This design was run with modified .lib files in place of the original ASAP7 PDK's. Gate delays, capacitances and power were changed (see the excerpt below), so these are not the results of the original ASAP7. The PDK's .lef, .gds and wire RC files are unchanged.

$ cat src/rtl/hazard_control_unit_pkg.sv
// Shared encodings and sizing for the hazard control unit and its scoreboard.
package hazard_control_unit_pkg;

  localparam int unsigned NREG   = 32;
  localparam int unsigned CNT_W  = 2;
  localparam int unsigned REG_W  = 5;
  localparam int unsigned FCNT_W = 3;

  localparam logic [REG_W-1:0] REG_ZERO = 5'd0;

  typedef enum logic {
    HCU_IDLE  = 1'b0,
    HCU_FLUSH = 1'b1
  } hcu_state_e;

endpackage

$ cat src/rtl/hazard_control_unit_scoreboard.sv
// hcu_scoreboard: per-register count of issued-but-unretired writers, with
// busy lookups for both sources and a saturation lookup for the destination.
module hcu_scoreboard
  import hazard_control_unit_pkg::*;
#(
  parameter int unsigned NREG  = hazard_control_unit_pkg::NREG,
  parameter int unsigned CNT_W = hazard_control_unit_pkg::CNT_W
) (
  input  logic             clk,
  input  logic             rst_n,
  input  logic             inc_en,
  input  logic [REG_W-1:0] inc_rd,
  input  logic             dec_en,
  input  logic [REG_W-1:0] dec_rd,
  input  logic [REG_W-1:0] rs1,
  input  logic [REG_W-1:0] rs2,
  input  logic [REG_W-1:0] rd,
  output logic             busy_rs1,
  output logic             busy_rs2,
  output logic             sat_rd
);

  localparam logic [CNT_W-1:0] CNT_MAX = '1;
  localparam logic [CNT_W-1:0] CNT_ONE = CNT_W'(1);

  logic [CNT_W-1:0] cnt_q [NREG];
  logic [CNT_W-1:0] cnt_d [NREG];

  // x0 is pinned to zero; an issue and a retire on the same register cancel out.
  always_comb begin
    for (int unsigned r = 0; r < NREG; r++) begin
      cnt_d[r] = cnt_q[r];
      if (r == 0) begin
        cnt_d[r] = '0;
      end else if (!(inc_en && (inc_rd == REG_W'(r)) && dec_en && (dec_rd == REG_W'(r)))) begin
        if (inc_en && (inc_rd == REG_W'(r)) && (cnt_q[r] != CNT_MAX)) begin
          cnt_d[r] = cnt_q[r] + CNT_ONE;
        end else if (dec_en && (dec_rd == REG_W'(r)) && (cnt_q[r] != '0)) begin
          cnt_d[r] = cnt_q[r] - CNT_ONE;
        end
      end
    end
  end

  always_ff @(posedge clk or negedge rst_n) begin
    if (!rst_n) begin
      for (int unsigned r = 0; r < NREG; r++) begin
        cnt_q[r] <= '0;
      end
    end else begin
      cnt_q <= cnt_d;
    end
  end

  // The last writer retiring this cycle is readable through the negedge regfile write.
  assign busy_rs1 = (cnt_q[rs1] != '0) &&
                    !((cnt_q[rs1] == CNT_ONE) && dec_en && (dec_rd == rs1));
  assign busy_rs2 = (cnt_q[rs2] != '0) &&
                    !((cnt_q[rs2] == CNT_ONE) && dec_en && (dec_rd == rs2));
  assign sat_rd   = (cnt_q[rd] == CNT_MAX);

endmodule

$ cat src/rtl/hazard_control_unit.sv
// Decode-side interlock: RAW/WAW-saturation stalls plus post-redirect flush sequencing.
// Optional HCU_PERF_CNT_EN adds Stall_Count / Flush_Count event counters.
module hazard_control_unit #(
  parameter int unsigned NREG         = hazard_control_unit_pkg::NREG,
  parameter int unsigned CNT_W        = hazard_control_unit_pkg::CNT_W,
  parameter int unsigned FLUSH_CYCLES = 2
) (
  input  logic        Clk,
  input  logic        Reset,
  input  logic        Valid_ID,
  input  logic [4:0]  rs1_ID,
  input  logic [4:0]  rs2_ID,
  input  logic        Rs1_Valid_ID,
  input  logic        Rs2_Valid_ID,
  input  logic [4:0]  rd_ID,
  input  logic        Write_Enable_ID,
  input  logic        Write_Enable_WB,
  input  logic [4:0]  rd_WB,
  input  logic        Redirect_EX,
  output logic        Stall_IF,
  output logic        Stall_ID,
  output logic        Flush_IF_ID,
  output logic        MUX_ID_PM,
  output logic        Issue_ID
`ifdef HCU_PERF_CNT_EN
  ,
  output logic [31:0] Stall_Count,
  output logic [31:0] Flush_Count
`endif
);

  import hazard_control_unit_pkg::*;

  localparam logic [FCNT_W-1:0] FLUSH_RELOAD = FCNT_W'(FLUSH_CYCLES - 1);
  localparam bit                USE_FSM      = (FLUSH_CYCLES > 1);

  hcu_state_e        state_q, state_d;
  logic [FCNT_W-1:0] fcnt_q, fcnt_d;

  logic busy_rs1, busy_rs2, sat_rd;
  logic raw, waw, in_flush, flushing, stall, bubble, issue;

  hcu_scoreboard #(
    .NREG  (NREG),
    .CNT_W (CNT_W)
  ) u_scoreboard (
    .clk      (Clk),
    .rst_n    (Reset),
    .inc_en   (issue & Write_Enable_ID),
    .inc_rd   (rd_ID),
    .dec_en   (Write_Enable_WB),
    .dec_rd   (rd_WB),
    .rs1      (rs1_ID),
    .rs2      (rs2_ID),
    .rd       (rd_ID),
    .busy_rs1 (busy_rs1),
    .busy_rs2 (busy_rs2),
    .sat_rd   (sat_rd)
  );

  // A redirect outranks any stall: the stalled instruction is on the wrong path.
  always_comb begin
    in_flush = (state_q == HCU_FLUSH);
    flushing = in_flush | Redirect_EX;
    raw      = (Rs1_Valid_ID & busy_rs1) | (Rs2_Valid_ID & busy_rs2);
    waw      = Write_Enable_ID & (rd_ID != REG_ZERO) & sat_rd;
    stall    = Valid_ID & (raw | waw) & ~flushing;
    bubble   = stall | flushing;
    issue    = Valid_ID & ~bubble;
  end

  assign Stall_IF    = stall;
  assign Stall_ID    = stall;
  assign Flush_IF_ID = flushing;
  assign MUX_ID_PM   = bubble;
  assign Issue_ID    = issue;

  // The redirect cycle is the first bubble, so FLUSH lasts FLUSH_CYCLES-1 cycles.
  always_comb begin
    state_d = state_q;
    fcnt_d  = fcnt_q;
    case (state_q)
      HCU_IDLE: begin
        if (Redirect_EX && USE_FSM) begin
          state_d = HCU_FLUSH;
          fcnt_d  = FLUSH_RELOAD;
        end
      end
      HCU_FLUSH: begin
        if (Redirect_EX) begin
          fcnt_d = FLUSH_RELOAD;
        end else if (fcnt_q <= FCNT_W'(1)) begin
          state_d = HCU_IDLE;
          fcnt_d  = '0;
        end else begin
          fcnt_d = fcnt_q - FCNT_W'(1);
        end
      end
    endcase
  end

  always_ff @(posedge Clk or negedge Reset) begin
    if (!Reset) begin
      state_q <= HCU_IDLE;
      fcnt_q  <= '0;
    end else begin
      state_q <= state_d;
      fcnt_q  <= fcnt_d;
    end
  end

`ifdef HCU_PERF_CNT_EN
  logic [31:0] stall_cnt_q, stall_cnt_d;
  logic [31:0] flush_cnt_q, flush_cnt_d;

  always_comb begin
    stall_cnt_d = stall_cnt_q + 32'(stall);
    flush_cnt_d = flush_cnt_q + 32'(flushing);
  end

  always_ff @(posedge Clk or negedge Reset) begin
    if (!Reset) begin
      stall_cnt_q <= '0;
      flush_cnt_q <= '0;
    end else begin
      stall_cnt_q <= stall_cnt_d;
      flush_cnt_q <= flush_cnt_d;
    end
  end

  assign Stall_Count = stall_cnt_q;
  assign Flush_Count = flush_cnt_q;
`endif

endmodule

$ cat config.mk
export PLATFORM = asap7
export DESIGN_NAME = hazard_control_unit
export DESIGN_NICKNAME = d
export VERILOG_FILES = /design/src/rtl/hazard_control_unit_pkg.sv /design/src/rtl/hazard_control_unit_scoreboard.sv /design/src/rtl/hazard_control_unit.sv
export SDC_FILE = /design/constraint.sdc
export NUM_CORES = 1
export LEC_CHECK = 0
export BC_NLDM_LIB_FILES = /design/modified/asap7sc7p5t_AO_RVT_FF_nldm_211120.lib /design/modified/asap7sc7p5t_INVBUF_RVT_FF_nldm_220122.lib /design/modified/asap7sc7p5t_OA_RVT_FF_nldm_211120.lib /design/modified/asap7sc7p5t_SIMPLE_RVT_FF_nldm_211120.lib /design/modified/asap7sc7p5t_SEQ_RVT_FF_nldm_220123.lib
export BUFFER_PORTS_ARGS = -buffer_cell BUFx4_ASAP7_75t_R
export CAP_MARGIN = 30
export CORE_MARGIN = 1
export CORE_UTILIZATION = 60
export CORNER = BC
export DETAILED_ROUTE_END_ITERATION = 16
export GPL_ROUTABILITY_DRIVEN = 1
export PLACE_DENSITY = 0.89
export SLEW_MARGIN = 30
export SYNTH_ARGS = -nofsm -noshare
export SYNTH_HDL_FRONTEND = slang
export SYNTH_SLANG_ARGS = --single-unit
$ cat constraint.sdc
# times in ps, capacitances in fF
create_clock -name Clk -period 550 [get_ports Clk]
set_clock_uncertainty 10 [all_clocks]
set_input_delay 27.5 -clock Clk [delete_from_list [all_inputs] [get_ports Clk]]
set_output_delay 27.5 -clock Clk [all_outputs]
set_load 1 [all_outputs]
$ cat asap7_excerpts/config.mk
# Some lines of asap7/config.mk
# The design's config.mk overrides what is set with ?=.
export DONT_USE_CELLS          = *x1p*_ASAP7* *xp*_ASAP7*
export DONT_USE_CELLS          += SDF* ICG*
export IO_PLACER_H             ?= M4
export IO_PLACER_V             ?= M5
export MIN_ROUTING_LAYER       ?= M2
export MIN_CLK_ROUTING_LAYER   ?= M4
export MAX_ROUTING_LAYER       ?= M7
$ cat asap7_excerpts/tech.lef
# Some lines of asap7/lef/asap7_tech_1x_201209.lef
LAYER M1
  TYPE ROUTING ;
  DIRECTION VERTICAL ;
  PITCH 0.036 ;
  WIDTH 0.018 ;
END M1
LAYER M2
  TYPE ROUTING ;
  DIRECTION HORIZONTAL ;
  WIDTH 0.018 ;
  PITCH 0.045 0.036 ;
END M2
LAYER M3
  TYPE ROUTING ;
  DIRECTION VERTICAL ;
  PITCH 0.036 ;
  WIDTH 0.018 ;
END M3
LAYER M4
  TYPE ROUTING ;
  DIRECTION HORIZONTAL ;
  PITCH 0.048 ;
  WIDTH 0.024 ;
END M4
LAYER M5
  TYPE ROUTING ;
  DIRECTION VERTICAL ;
  PITCH 0.048 ;
  WIDTH 0.024 ;
END M5
LAYER M6
  TYPE ROUTING ;
  DIRECTION HORIZONTAL ;
  PITCH 0.064 ;
  WIDTH 0.032 ;
END M6
LAYER M7
  TYPE ROUTING ;
  DIRECTION VERTICAL ;
  PITCH 0.064 ;
  WIDTH 0.032 ;
  TYPE ROUTING ;
  DIRECTION VERTICAL ;
END M7
# Some lines of asap7/lef/asap7sc7p5t_28_R_1x_220121a.lef
SITE asap7sc7p5t
  CLASS CORE ;
  SIZE 0.054 BY 0.270 ;
END asap7sc7p5t
$ cat asap7_excerpts/setRC.tcl
# Some lines of asap7/setRC.tcl
# kohm/um and fF/um, for estimates until the routed wires are extracted.
set_layer_rc -layer M2 -resistance 4.62311E-02 -capacitance 1.84542E-01
set_layer_rc -layer M3 -resistance 3.63251E-02 -capacitance 1.53955E-01
set_layer_rc -layer M4 -resistance 2.03083E-02 -capacitance 1.89434E-01
set_layer_rc -layer M5 -resistance 1.93005E-02 -capacitance 1.71593E-01
set_layer_rc -layer M6 -resistance 1.18619E-02 -capacitance 1.76146E-01
set_layer_rc -layer M7 -resistance 1.25311E-02 -capacitance 1.47030E-01
set_wire_rc -signal -resistance 3.23151E-02 -capacitance 1.73323E-01
set_wire_rc -clock -resistance 5.13971E-02 -capacitance 1.44549E-01
$ cat asap7_excerpts/modified/cells.lib
/* modified .lib (not the original values) */
/* Excerpt of the modified library that the flow read. Cells: for some kinds of gate, the type with
   the most total area after synthesis of the first run. Some cells of the worst setup path after
   synthesis of the first run are included. Delay tables are given for some arcs of that path, cut
   to the rows and columns near its slews and loads. Further tables are examples, with their first
   few index points only. All files have the units and conditions of the first. Everything else is
   left out. */
/* /design/modified/asap7sc7p5t_AO_RVT_FF_nldm_211120.lib (modified) */
library (asap7sc7p5t_AO_RVT_FF_nldm_211120) {
  delay_model : table_lookup;
  capacitive_load_unit (1,ff);
  leakage_power_unit : "1pW";
  time_unit : "1ps";
  voltage_unit : "1V";
  nom_voltage : 0.77;
  lu_table_template (delay_template_7x7_x1) {
    variable_1 : input_net_transition;
    variable_2 : total_output_net_capacitance;
  }
  cell (AO21x1_ASAP7_75t_R) {
    area : 0.08748;
    leakage_power () {
      value : 100.058;
    }
    pin (Y) {
      direction : output;
      function : "(A1 * A2) + (B)";
      timing () {
        related_pin : "A1";
        timing_sense : positive_unate;
        timing_type : combinational;
        cell_rise (delay_template_7x7_x1) {
          index_1 ("5, 10, 20");
          index_2 ("0.72, 1.44");
          values ( \
            "13.5361, 16.0332", \
            "14.4999, 17.0011", \
            "16.0956, 18.6426" \
          );
        }
      }
    }
    pin (A1) {
      direction : input;
      capacitance : 0.638608;
    }
    pin (A2) {
      direction : input;
      capacitance : 0.653198;
    }
    pin (B) {
      direction : input;
      capacitance : 0.653497;
    }
  }
}
/* /design/modified/asap7sc7p5t_INVBUF_RVT_FF_nldm_220122.lib (modified) */
library (asap7sc7p5t_INVBUF_RVT_FF_nldm_211120) {
  lu_table_template (delay_template_7x7_x1) {
    variable_1 : input_net_transition;
    variable_2 : total_output_net_capacitance;
  }
  cell (BUFx2_ASAP7_75t_R) {
    area : 0.0729;
    leakage_power () {
      value : 138.296;
    }
    pin (Y) {
      direction : output;
      function : "A";
      timing () {
        related_pin : "A";
        timing_sense : positive_unate;
        timing_type : combinational;
        cell_rise (delay_template_7x7_x1) {
          index_1 ("10, 20, 40");
          index_2 ("1.44, 2.88, 5.76");
          values ( \
            "11.7875, 13.6792, 17.0441", \
            "14.0283, 15.9082, 19.2646", \
            "17.0705, 19.0109, 22.3784" \
          );
        }
      }
    }
    pin (A) {
      direction : input;
      capacitance : 0.450093;
    }
  }
  cell (INVx1_ASAP7_75t_R) {
    area : 0.04374;
    leakage_power () {
      value : 71.7556;
    }
    pin (Y) {
      direction : output;
      function : "!A";
      timing () {
        related_pin : "A";
        timing_sense : negative_unate;
        timing_type : combinational;
        cell_fall (delay_template_7x7_x1) {
          index_1 ("20, 40, 80");
          index_2 ("0.72, 1.44, 2.88");
          values ( \
            "7.51581, 10.2618, 14.5025", \
            "9.44453, 13.1469, 18.8812", \
            "11.7222, 16.6902, 24.2612" \
          );
        }
      }
    }
    pin (A) {
      direction : input;
      capacitance : 0.533298;
    }
  }
}
/* /design/modified/asap7sc7p5t_OA_RVT_FF_nldm_211120.lib (modified) */
library (asap7sc7p5t_OA_RVT_FF_nldm_211120) {
  lu_table_template (delay_template_7x7_x1) {
    variable_1 : input_net_transition;
    variable_2 : total_output_net_capacitance;
  }
  power_lut_template (power_template_7x7_x1) {
    variable_1 : input_transition_time;
    variable_2 : total_output_net_capacitance;
  }
  cell (OA211x2_ASAP7_75t_R) {
    area : 0.11664;
    leakage_power () {
      value : 191.174;
    }
    pin (Y) {
      direction : output;
      function : "(A1 * B * C) + (A2 * B * C)";
      timing () {
        related_pin : "A1";
        timing_sense : positive_unate;
        timing_type : combinational;
        cell_fall (delay_template_7x7_x1) {
          index_1 ("5, 10, 20");
          index_2 ("1.44, 2.88");
          values ( \
            "33.2929, 37.4413", \
            "34.8392, 39.0078", \
            "38.0506, 42.194" \
          );
        }
      }
      internal_power () {
        related_pin : "C";
        when : "(!A1 * A2 * B)";
        rise_power (power_template_7x7_x1) {
          index_1 ("5, 10, 20");
          index_2 ("1.44, 2.88, 5.76");
          values ( \
            "0.164472, 0.168772, 0.17539", \
            "0.162947, 0.167101, 0.173776", \
            "0.161054, 0.164563, 0.16661" \
          );
        }
      }
    }
    pin (A1) {
      direction : input;
      capacitance : 0.432933;
    }
    pin (A2) {
      direction : input;
      capacitance : 0.456335;
    }
    pin (B) {
      direction : input;
      capacitance : 0.349614;
    }
    pin (C) {
      direction : input;
      capacitance : 0.357809;
    }
  }
}
/* /design/modified/asap7sc7p5t_SIMPLE_RVT_FF_nldm_211120.lib (modified) */
library (asap7sc7p5t_SIMPLE_RVT_FF_nldm_250407) {
  lu_table_template (delay_template_7x7) {
    variable_1 : input_net_transition;
    variable_2 : total_output_net_capacitance;
  }
  power_lut_template (power_template_7x7) {
    variable_1 : input_transition_time;
    variable_2 : total_output_net_capacitance;
  }
  cell (AND2x2_ASAP7_75t_R) {
    area : 0.08748;
    cell_leakage_power : 114.237;
    leakage_power () {
      value : 114.237;
    }
    pin (Y) {
      direction : output;
      function : "(A * B)";
    }
    pin (A) {
      direction : input;
      capacitance : 0.565527;
    }
    pin (B) {
      direction : input;
      capacitance : 0.577011;
    }
  }
  cell (AND5x1_ASAP7_75t_R) {
    area : 0.11664;
    pin (Y) {
      direction : output;
      function : "(A * B * C * D * E)";
      timing () {
        related_pin : "C";
        timing_sense : positive_unate;
        timing_type : combinational;
        cell_rise (delay_template_7x7) {
          index_1 ("5, 10, 20");
          index_2 ("5.76, 11.52");
          values ( \
            "61.348, 84.5797", \
            "62.6035, 85.8476", \
            "64.8828, 88.1161" \
          );
        }
      }
    }
    pin (A) {
      direction : input;
      capacitance : 0.565781;
    }
    pin (B) {
      direction : input;
      capacitance : 0.521039;
    }
    pin (C) {
      direction : input;
      capacitance : 0.519626;
    }
    pin (D) {
      direction : input;
      capacitance : 0.519304;
    }
    pin (E) {
      direction : input;
      capacitance : 0.560405;
    }
  }
  cell (NAND2x1_ASAP7_75t_R) {
    area : 0.08748;
    cell_leakage_power : 187.669;
    leakage_power () {
      value : 187.669;
    }
    pin (Y) {
      direction : output;
      function : "(!A) + (!B)";
      internal_power () {
        related_pin : "B";
        rise_power (power_template_7x7) {
          index_1 ("5, 10");
          index_2 ("0.72, 1.44");
          values ( \
            "0.305611, 0.334131", \
            "0.278735, 0.303479" \
          );
        }
      }
    }
    pin (A) {
      direction : input;
      capacitance : 0.971082;
    }
    pin (B) {
      direction : input;
      capacitance : 0.972495;
    }
  }
  cell (NAND3x2_ASAP7_75t_R) {
    area : 0.2916;
    pin (Y) {
      direction : output;
      function : "(!A) + (!B) + (!C)";
      timing () {
        related_pin : "C";
        timing_sense : negative_unate;
        timing_type : combinational;
        cell_rise (delay_template_7x7) {
          index_1 ("10, 20, 40");
          index_2 ("2.88, 5.76");
          values ( \
            "19.7846, 25.2414", \
            "24.356, 29.846", \
            "32.4492, 38.8584" \
          );
        }
      }
    }
    pin (A) {
      direction : input;
      capacitance : 2.60199;
    }
    pin (B) {
      direction : input;
      capacitance : 2.53885;
    }
    pin (C) {
      direction : input;
      capacitance : 2.35557;
    }
  }
  cell (NOR2x1_ASAP7_75t_R) {
    area : 0.08748;
    cell_leakage_power : 98.168;
    leakage_power () {
      value : 98.168;
    }
    pin (Y) {
      direction : output;
      function : "(!A * !B)";
      timing () {
        related_pin : "A";
        timing_sense : negative_unate;
        timing_type : combinational;
        cell_rise (delay_template_7x7) {
          index_1 ("5, 10");
          index_2 ("0.72, 1.44, 2.88");
          values ( \
            "10.228, 13.0756, 18.6453", \
            "12.0652, 15.0037, 20.6012" \
          );
        }
      }
    }
    pin (A) {
      direction : input;
      capacitance : 1.15481;
    }
    pin (B) {
      direction : input;
      capacitance : 1.17044;
    }
  }
  cell (OR3x1_ASAP7_75t_R) {
    area : 0.08748;
    cell_leakage_power : 159.447;
    leakage_power () {
      value : 159.447;
    }
    pin (Y) {
      direction : output;
      function : "(A) + (B) + (C)";
      timing () {
        related_pin : "A";
        timing_sense : positive_unate;
        timing_type : combinational;
        cell_rise (delay_template_7x7) {
          index_1 ("5, 10, 20");
          index_2 ("0.72, 1.44");
          values ( \
            "10.1852, 12.3074", \
            "11.62, 13.7449", \
            "13.5799, 15.7353" \
          );
        }
      }
    }
    pin (A) {
      direction : input;
      capacitance : 0.607936;
    }
    pin (B) {
      direction : input;
      capacitance : 0.570264;
    }
    pin (C) {
      direction : input;
      capacitance : 0.601029;
    }
  }
  cell (TIEHIx1_ASAP7_75t_R) {
    area : 0.04374;
    cell_leakage_power : 2.21401;
    leakage_power () {
      value : 2.21401;
    }
    pin (H) {
      direction : output;
      function : "1";
    }
  }
  cell (XOR2x2_ASAP7_75t_R) {
    area : 0.16038;
    cell_leakage_power : 320.172;
    leakage_power () {
      value : 320.172;
    }
    pin (Y) {
      direction : output;
      function : "(A * !B) + (!A * B)";
      timing () {
        related_pin : "A";
        timing_sense : non_unate;
        timing_type : combinational;
        cell_rise (delay_template_7x7) {
          index_1 ("5, 10");
          index_2 ("1.44, 2.88");
          values ( \
            "28.8692, 32.1002", \
            "30.703, 33.9391" \
          );
        }
      }
    }
    pin (A) {
      direction : input;
      capacitance : 0.906202;
    }
    pin (B) {
      direction : input;
      capacitance : 0.984383;
    }
  }
}
/* /design/modified/asap7sc7p5t_SEQ_RVT_FF_nldm_220123.lib (modified) */
library (asap7sc7p5t_SEQ_RVT_FF_nldm_220123) {
  lu_table_template (delay_template_7x7) {
    variable_1 : input_net_transition;
    variable_2 : total_output_net_capacitance;
  }
  power_lut_template (passive_power_template_7x1) {
    variable_1 : input_transition_time;
  }
  cell (DFFASRHQNx1_ASAP7_75t_R) {
    area : 0.37908;
    leakage_power () {
      value : 348.928;
    }
    pin (QN) {
      direction : output;
      function : "IQN";
      timing () {
        related_pin : "CLK";
        timing_sense : non_unate;
        timing_type : rising_edge;
        cell_rise (delay_template_7x7) {
          index_1 ("5, 10");
          index_2 ("2.88, 5.76");
          values ( \
            "63.9015, 77.2571", \
            "66.0101, 79.363" \
          );
        }
      }
    }
    pin (CLK) {
      direction : input;
      capacitance : 0.452837;
      internal_power () {
        when : "(!D * !RESETN * !SETN * !QN)";
        rise_power (passive_power_template_7x1) {
          index_1 ("5, 10");
          values ( \
            "0.270945, 0.267025" \
          );
        }
      }
    }
    pin (D) {
      direction : input;
      capacitance : 0.561086;
    }
    pin (RESETN) {
      direction : input;
      capacitance : 0.722618;
    }
    pin (SETN) {
      direction : input;
      capacitance : 1.04801;
    }
    ff (IQN,IQNN) {
      clear : "!SETN";
      clocked_on : "CLK";
      next_state : "!D";
      preset : "!RESETN";
    }
  }
}
Results with the modified .lib:
# Cells and area after synthesis of the first run, for the excerpt's cell types
[synth_cells_by_type]
columns = ["lib_cell", "count", "total_area_um2"]
rows = [
  ["DFFASRHQNx1", 66, 25.019],
  ["NAND2x1", 145, 12.685],
  ["OA211x2", 93, 10.848],
  ["AO21x1", 75, 6.561],
  ["AND2x2", 68, 5.949],
  ["BUFx2", 76, 5.540],
  ["OR3x1", 50, 4.374],
  ["INVx1", 89, 3.893],
  ["NOR2x1", 36, 3.149],
  ["AND5x1", 13, 1.516],
  ["XOR2x2", 7, 1.123],
  ["NAND3x2", 2, 0.583],
  ["TIEHIx1", 1, 0.044],
  ["other types (36)", 321, 38.068],
  ["total", 1042, 119.352],
]

# Slew, load and delay along the worst setup path after synthesis of the first run
# OpenSTA, ideal clock, no wires.
[synth_launch]
path_type = "register to register"
launch_clock_arrival_ps = 0.0
[synth_arcs]
columns = ["lib_cell", "pins", "edge_in_out", "input_transition_ps", "load_fF", "arc_delay_ps"]
rows = [
  ["DFFASRHQNx1", "CLK to QN", "rise to rise", 0.0, 3.65, 65.4],
  ["INVx1", "A to Y", "rise to fall", 43.9, 1.85, 15.2],
  ["OA211x2", "A1 to Y", "fall to fall", 18.9, 0.49, 34.9],
  ["OA33x2", "A3 to Y", "fall to fall", 13.2, 1.11, 44.2],
  ["AND2x4", "A to Y", "fall to fall", 16.6, 2.90, 26.5],
  ["NAND3x2", "C to Y", "fall to rise", 10.7, 3.82, 21.9],
  ["AND3x4", "B to Y", "rise to rise", 29.5, 2.08, 35.4],
  ["AND5x1", "C to Y", "rise to rise", 13.9, 1.89, 47.9],
  ["OA21x2", "A1 to Y", "rise to rise", 28.4, 0.36, 29.7],
  ["OA211x2", "C to Y", "rise to rise", 9.0, 0.45, 28.1],
  ["BUFx2", "A to Y", "rise to rise", 11.2, 0.56, 10.9],
]
[synth_capture]
arrival_ps = 359.9
t_required_ps = 520.0
setup_slack_ps = 160.1

Results with the modified .lib:
==> flow_summary.yaml, run 1 <==
detailed_routing:
  drt_iter0_drc: 462
  postRouteAntennaNets: 0
  wl_m4_um: 661
  vias_per_cell: 9.16
  drc: 0
  drt_pass1_iterations: 4
  drt-wirelength-per-cell_um: 2.72
  drt_wl_total_um: 3190
  vias: 10700
  wl_m3_um: 1510
  routedLengthm2_um: 936
cts:
  clkLatencyLatePin_ps: 39
  cts.path.max_buffers: 2
  cts-root-buf: "BUFx4"
  cts_made_buffers: 9
  cts_tree: "built"
  cts.sink_count: 66
  h-tree-depth: 3
  clk_pin_slew_ps: 14
yosys:
  netlist_area_um2: 119
  synthArstFlopShare_pct: 100
  synth_cell_types: 49
  synth_cells: 1042
  ys_ff_latch: 66
  yosysSeqAreaShare_pct: 21.0
  synth_area_per_cell_um2: 0.115
  ys.flop_type: "DFFASRHQNx1"
  yosys_warnings: 1
sta:
  setup_viol: 0
  fin_setup_tns_ps: 0
  fmax_mhz: 2150
  rsz0062_at_grt: "false"
  worstMarginPinSlew_ps: 170
  hold_viol: 0
  post-route-period-util_pct: 84.5
  final_max_slew_viol_count: 0
  finalWorstSetupSlack_ps: 85.4
  fin_crit_ps: 465
  slew_headroom_pct: 46.8
floorplan:
  chipWidth_um: 16.1
  row_count: 51
  core_um2: 193
  ioPinCount: 33
  start_util_pct: 61.7
  die_h_um: 16.1
  die_area_um2: 259
setup_path:
  cp_max_fo: 26
  cp_data_arrival_time_ps: 427
  r2r_cells: 12
  cp.required_ps: 513
  cp-end-kind: "output port"
  critPathKind: "reg -> out"
  crit_path_start_kind: "register"
min_path:
  whs_path_depth: 4
  hold_class: "in -> reg"
placed_design:
  port-buffer-count: 32
  gp_congestion: 0.643
  hpwlAfterDp_um: 2300
  preCtsSetupSlack_ps: 95.0
pwr:
  ir_drop_mv: 2.40
  powerDensity_nw_per_um2: 4580
  power.leakage_uw: 0.136
final_layout:
  diodes: 0
  syn_to_final_growth_pct: 3.98
  nNetsFinal: 1093
  layout-drive-gt1-share_pct: 30.6
grt:
  overflow: 0
  grt_max_degree: 67
  track_usage_pct: 14.5
  grt_first_pass_wirelength_um: 4800
  grt_pass1_vias: 9082
flow_run:
  drv_cap: 0
status:
  status: "finished clean"
per-layer routing:
metal  global-route usage (%)  up-vias  part of all wire [%]
M1                          -     3748                     -
M2                       33.7     5587                    29
M3                       28.2     1293                    47
M4                       5.66      108                    21
M5                       3.24        0                   2.5
M6                          0        0                     0
M7                          0        -                     0
Yosys cell counts, types with 4 or more instances:
| library cell | number | area share [%] |
|---|---|---|
| NAND2x1 | 145 | 11 |
| OA211x2 | 93 | 9.1 |
| INVx1 | 89 | 3.3 |
| BUFx2 | 76 | 4.6 |
| AO21x1 | 75 | 5.5 |
| AND2x2 | 68 | 5.0 |
| DFFASRHQNx1 | 66 | 21 |
| AND3x1 | 52 | 3.8 |
| OA21x2 | 52 | 4.4 |
| OR3x1 | 50 | 3.7 |
| NOR2x1 | 36 | 2.6 |
| OR4x1 | 34 | 2.9 |
| AND4x1 | 29 | 2.5 |
| OAI21x1 | 17 | 1.7 |
| AO221x1 | 16 | 2.0 |
| OR5x1 | 16 | 1.6 |
| AND5x1 | 13 | 1.3 |
| BUFx3 | 11 | 0.81 |
| AOI211x1 | 9 | 1.3 |
| OR2x2 | 9 | 0.66 |
| AOI21x1 | 7 | 0.68 |
| OA33x2 | 7 | 0.86 |
| XOR2x2 | 7 | 0.94 |
| AO211x2 | 6 | 1.2 |
| BUFx6f | 6 | 0.73 |
| NOR3x1 | 6 | 0.81 |
| AO22x1 | 4 | 0.44 |
| AO32x1 | 4 | 0.39 |
| XNOR2x2 | 4 | 0.54 |
state kept, by name, summed over array words and instances (netlist names):
signal and flops:
in_flush 1, fcnt_q 3, u_scoreboard.cnt_q 62
through the flow:
step	std cells	instance area, µm²	total power (µW)	util [%]	hold WS (ps)
2_1_floorplan	1107	122	326	-	-5.83
3_3_place_gp	1150	121	343	62.5	26.1
3_5_place_dp	1150	121	346	62.5	25.4
4_1_cts	1170	124	560	64.0	2.33
5_1_grt	1172	124	579	64.2	2.96
6_report	1172	124	569	64.2	2.37
cells by family after synthesis:
kind of cell,share of synthesized area (%)
AOI/OAI and AO/OA,29.6
other,0.0366
buffers and inverters,10.3
DFF,21.0
and+or+nand+nor,37.6
xor gates and xnor gates,1.48
layout make-up:
type                       instances  area [µm²]
tie                               66        2.89
clock buffer                      13        2.35
fill                            1021        69.2
sequential                        66        25.0
multi-input combinational        786        82.0
clock inverter                     3       0.262
tap                              102        2.97
inverter                          91        4.02
timing repair buffer              45        4.56
worst paths after layout:
check                                       start                      to  slack [ps]
min in group asynchronous                   Reset  u_scoreboard.cnt_q[47]           4
setup / recovery           u_scoreboard.cnt_q[16]                Issue_ID          85
hold reg to reg            u_scoreboard.cnt_q[39]  u_scoreboard.cnt_q[39]          48
hold / removal                        Redirect_EX               fcnt_q[2]           2
setup reg to reg           u_scoreboard.cnt_q[16]  u_scoreboard.cnt_q[42]          93
max in group asynchronous                   Reset   u_scoreboard.cnt_q[5]         471
repair_timing:
action                                 in CTS  in global routing
endpoints found under the hold margin      68                  7
resized for setup                           0                  0
hold buffers                                4                  1
setup buffers                               0                  0
cell usage in the layout, fill, tap and decap left out, types with 9 or more instances in the layout:
cell type,instances
AO221x1,16
OA211x2,93
AO21x1,75
BUFx4,41
OR3x1,50
AOI211x1,9
INVx1,89
DFFASRHQNx1,66
AND3x1,52
TIEHIx1,66
OAI21x1,17
OA21x2,52
OR5x1,16
AND4x1,29
NAND2x1,145
AND5x1,13
OR2x2,9
OR4x1,34
NOR2x1,36
AND2x2,68
where the power goes:
part	internal (µW)	total (µW)	switching, µW
clock	144	215	71.6
sequential	113	132	19.0
combinational	96.5	222	125
worst max-delay path, cell delays in order, from the launching register on:
cell and delay [ps]:
DFFASRHQNx1 89, NAND2x1 28, OA211x2 34, OR5x1 20, AND5x1 45, AO32x1 29
AOI211x1 13, BUFx3 24, NAND2x1 23, BUFx3 20, INVx1 28, BUFx4 26
No activity file was read; power rests on OpenSTA's default activity.
==> inputs of run 2 (changes only) <==
clock period = 460 ps   (was 550 ps; I/O delays follow)
Results with the modified .lib:
==> run 2 against run 1 <==
Net effect: count of clock-buffer cells in the layout stayed put; highest routed layer is now M6; total power rose by 21%; critical endpoint is now Stall_IF; hold slack better by 3.1 ps; critical path type unchanged; die area unchanged; largest power group unchanged; core utilization is 0.94 points higher; non-clock buffer count up 17; first-iteration DRC count fell by 19%; combinational power is 23% higher; sequential power up 18%.
==> flow_summary.yaml, run 2 (synthesis results as in run 1) <==
cts:
  cts.sink_count: 66
  cts.path.max_buffers: 2
  clkLatencyLatePin_ps: 40
  cts_tree: "built"
  cts_setup_buffers: 0
  clk_pin_slew_ps: 15
  cts-root-buf: "BUFx4"
  cts_resized: 0
  h-tree-depth: 3
  cts_made_buffers: 9
sta:
  slew_headroom_pct: 51.5
  final_max_slew_viol_count: 0
  setup_viol: 0
  post-route-period-util_pct: 96.6
  finalWorstSetupSlack_ps: 15.7
  fin_setup_tns_ps: 0
  worstMarginPinSlew_ps: 155
  rsz0062_at_grt: "false"
  fin_crit_ps: 444
  whs_ps: 5.47
  fmax_mhz: 2250
  hold_viol: 0
min_path:
  worstHoldStart: "Redirect_EX"
  hold_class: "in -> reg"
final_layout:
  largest_reg_flops: 62
  nNetsFinal: 1110
  fin_cells: 1189
  syn_to_final_growth_pct: 5.50
  diodes: 0
  layout-drive-gt1-share_pct: 31.6
  top_register: "u_scoreboard.cnt_q"
  final_cell_mix: "NAND2x1 (145), OA211x2 (93), INVx1 (89)"
  final_common_cell: "NAND2x1"
grt:
  grt_max_degree: 67
  overflow: 0
  track_usage_pct: 14.7
  grt_pass1_vias: 9267
  grt_first_pass_wirelength_um: 4870
setup_path:
  r2r-start: "u_scoreboard.cnt_q[16]"
  cp_max_fo: 18
  cp.required_ps: 427
  cp_data_arrival_time_ps: 411
  cp-end-kind: "output port"
  critPathKind: "reg -> out"
  crit_path_start_kind: "register"
  crit_start: "u_scoreboard.cnt_q[16]"
placed_design:
  place_inst: 1164
  preCtsSetupSlack_ps: 37.1
  port-buffer-count: 32
  hpwlAfterDp_um: 2360
  gp_congestion: 0.646
detailed_routing:
  vias_per_cell: 9.10
  wl_m4_um: 651
  drt-wirelength-per-cell_um: 2.71
  drt_iter0_drc: 375
  drt_wl_total_um: 3220
  drc: 0
  vias: 10800
  wl_m3_um: 1540
  drt_pass1_iterations: 4
  postRouteAntennaNets: 0
  routedLengthm2_um: 946
floorplan:
  die_area_um2: 259
  chipWidth_um: 16.1
  ioPinCount: 33
  row_count: 51
  core_um2: 193
  die_h_um: 16.1
  start_util_pct: 61.7
pwr:
  power.leakage_uw: 0.139
  ir_drop_mv: 2.19
  powerDensity_nw_per_um2: 5460
status:
  status: "finished clean"
flow_run:
  drv_cap: 0
## run 2: critical path, cell delays in order, from the launching register on
cell,delay [ps]
DFFASRHQNx1,87
NAND2x1,27
OA211x2,34
OR5x1,18
AND5x1,44
AO32x1,28
AOI211x1,21
BUFx3,29
NAND2x1,33
AND2x2,28
BUFx4,15
## run 2: cell type report
class                   count  area [µm²]
clock inverters             3       0.262
flip-flops and latches     66        25.0
tie cells                  66        2.89
repair buffers             62        6.37
fillers                  1041        67.4
well taps                 102        2.97
multi-input cells         786        82.0
inverters                  91        4.02
clock buffers              13        2.35
## run 2: timing repair
| item | in CTS | in global routing |
|---|---|---|
| setup endpoints to repair | 0 | 0 |
| hold buffers | 5 | 2 |
| hold endpoints to repair | 70 | 35 |
## run 2: layer usage
metal	track usage, %	vias up	share of wire, %
M5	3.34	3	2.5
M6	0	0	0.031
M3	29.2	1299	48
M2	33.7	5610	29
M1	-	3782	-
M4	5.32	121	20
M7	0	-	0
## run 2: report_power, final
group	leakage (µW)	switching, µW	internal (µW)
clock	0.00384	85.7	172
combinational	0.122	151	122
sequential	0.0131	21.7	135
total	0.139	259	428
## run 2: per-stage QoR
stage,instance area [µm²],utilization (%),total power [µW]
finish,126,65.1,687
global route,126,65.1,700
CTS,125,64.7,675
detailed placement,122,63.2,420
global placement,122,63.2,417
floorplan,122,-,390
## run 2: worst paths after layout
kind	to	slack, ps	cells after the start
worst max-delay path	Stall_IF	16	10
worst min register to register	u_scoreboard.cnt_q[39]	47	1
worst max register to register	u_scoreboard.cnt_q[16]	24	9
worst min-delay path	in_flush	5	4
min in group asynchronous	u_scoreboard.cnt_q[46]	8	6
max in group asynchronous	u_scoreboard.cnt_q[17]	384	7
==> inputs of run 3 (changes only) <==
CELL_PAD_IN_SITES_DETAIL_PLACEMENT = 1   (was not set)
CELL_PAD_IN_SITES_GLOBAL_PLACEMENT = 1   (was not set)
CORE_ASPECT_RATIO = 1.5   (was not set)
CORE_UTILIZATION = 50   (was 60)
PLACE_DENSITY = 0.93   (was 0.89)
Results with the modified .lib:
==> run 3 against run 2 <==
Net effect: total power is 8.1% lower; register-to-register slack worse by 3 ps; critical path depth stayed put; final cell count is 4.2% higher; worst setup slack worse by 0.055 ps; routed wire length is 15% higher; hold slack worse by 2.9 ps.
==> flow_summary.yaml, run 3 (synthesis results as in run 1) <==
setup_path:
  cp.required_ps: 427
  crit_path_start_kind: "register"
  cp_data_arrival_time_ps: 411
  cp_max_fo: 15
  cp-end-kind: "output port"
  r2r-start: "u_scoreboard.cnt_q[0]"
  critPathKind: "reg -> out"
  crit_start: "u_scoreboard.cnt_q[37]"
final_layout:
  n_fill_cell: 1832
  final_common_cell: "NAND2x1"
  largest_reg_flops: 62
  diodes: 0
  layout-drive-gt1-share_pct: 32.5
  syn_to_final_growth_pct: 6.82
  nNetsFinal: 1124
  final_core_util_pct: 54.4
  top_register: "u_scoreboard.cnt_q"
  fin_cells: 1239
  final_cell_mix: "NAND2x1 (145), OA211x2 (93), INVx1 (89)"
placed_design:
  hpwlAfterDp_um: 2780
  gp_congestion: 0.678
  place_inst: 1216
  port-buffer-count: 32
grt:
  grt_first_pass_wirelength_um: 5450
  grt_max_degree: 67
  overflow: 0
  track_usage_pct: 14.5
  grt_pass1_vias: 9960
sta:
  slew_headroom_pct: 62.5
  fin_crit_ps: 444
  post-route-period-util_pct: 96.6
  fin_setup_tns_ps: 0
  final_max_slew_viol_count: 0
  hold_viol: 0
  rsz0062_at_grt: "false"
  fmax_mhz: 2250
  setup_viol: 0
  worstMarginPinSlew_ps: 120
flow_run:
  drv_cap: 0
cts:
  cts_made_buffers: 9
  cts_resized: 0
  clk_pin_slew_ps: 14
  cts.sink_count: 66
  cts_tree: "built"
  h-tree-depth: 3
  cts-root-buf: "BUFx4"
  clkLatencyLatePin_ps: 40
  cts.path.max_buffers: 2
floorplan:
  core_um2: 234
  row_count: 69
  ioPinCount: 33
  die_h_um: 20.9
  chipWidth_um: 14.6
  start_util_pct: 50.9
  die_area_um2: 306
status:
  status: "finished clean"
pwr:
  ir_drop_mv: 1.57
  powerDensity_nw_per_um2: 4950
  power.leakage_uw: 0.140
detailed_routing:
  drt_wl_total_um: 3690
  vias: 10900
  drc: 0
  drt_iter0_drc: 327
  postRouteAntennaNets: 0
  drt_pass1_iterations: 4
  vias_per_cell: 8.79
  drt-wirelength-per-cell_um: 2.98
min_path:
  hold_class: "in -> async"
## run 3: worst max-delay path, cell delays in order, from the launching register on
cell         delay [ps]
DFFASRHQNx1          82
NAND2x1              11
OA211x2              43
OA21x2               26
OR4x1                29
OA221x2              42
AOI211x1             40
BUFx6f               23
NAND2x1              19
AND2x2               33
BUFx4                16
## run 3: path summary, 6_finish.rpt
| check | to | slack (ps) | cells past startpoint |
|---|---|---|---|
| max in group asynchronous | u_scoreboard.cnt_q[23] | 376 | 5 |
| min in group Clk | fcnt_q[1] | 6 | 4 |
| max reg2reg | u_scoreboard.cnt_q[42] | 21 | 10 |
| min reg2reg | u_scoreboard.cnt_q[39] | 49 | 1 |
| min | u_scoreboard.cnt_q[41] | 3 | 4 |
| max | Stall_ID | 16 | 10 |
## run 3: layout make-up
| cell class | instances | area [µm²] | share of cell area, % |
|---|---|---|---|
| multi-input combinational | 786 | 82.0 | 64.3 |
| sequential | 66 | 25.0 | 19.6 |
| timing repair buffer | 76 | 7.61 | 5.97 |
| inverter | 91 | 4.02 | 3.16 |
| tap | 138 | 4.02 | 3.16 |
| tie | 66 | 2.89 | 2.26 |
| clock buffer | 12 | 1.57 | 1.24 |
| clock inverter | 4 | 0.321 | 0.252 |
## run 3: power breakdown
part	internal, µW	total [µW]	switching [µW]
clock network	109	191	82.2
logic	127	290	162
registers	135	151	16.2
total	371	631	261
## run 3: repair_timing
action                                 4_1_cts  5_1_grt
endpoints found under the hold margin       69       13
hold buffers                                 5        1
setup buffers                                0        0
## run 3: stage by stage
step	setup WS [ps]	hold slack, ps	cell area [µm²]	total power (µW)
floorplan	70.1	-10.3	122	390
global placement	34.8	21.0	125	430
detailed placement	30.2	20.2	125	434
CTS	20.1	5.27	127	624
global route	7.87	4.45	127	646
finish	15.7	2.58	127	631
## run 3: layer usage
layer,global-route usage (%),vias up,wire [µm]
M1,-,3810,-
M2,29.1,5954,1080
M3,32.8,991,1970
M4,2.90,138,469
M5,5.07,0,171
M6,0,0,0
M7,0,-,0
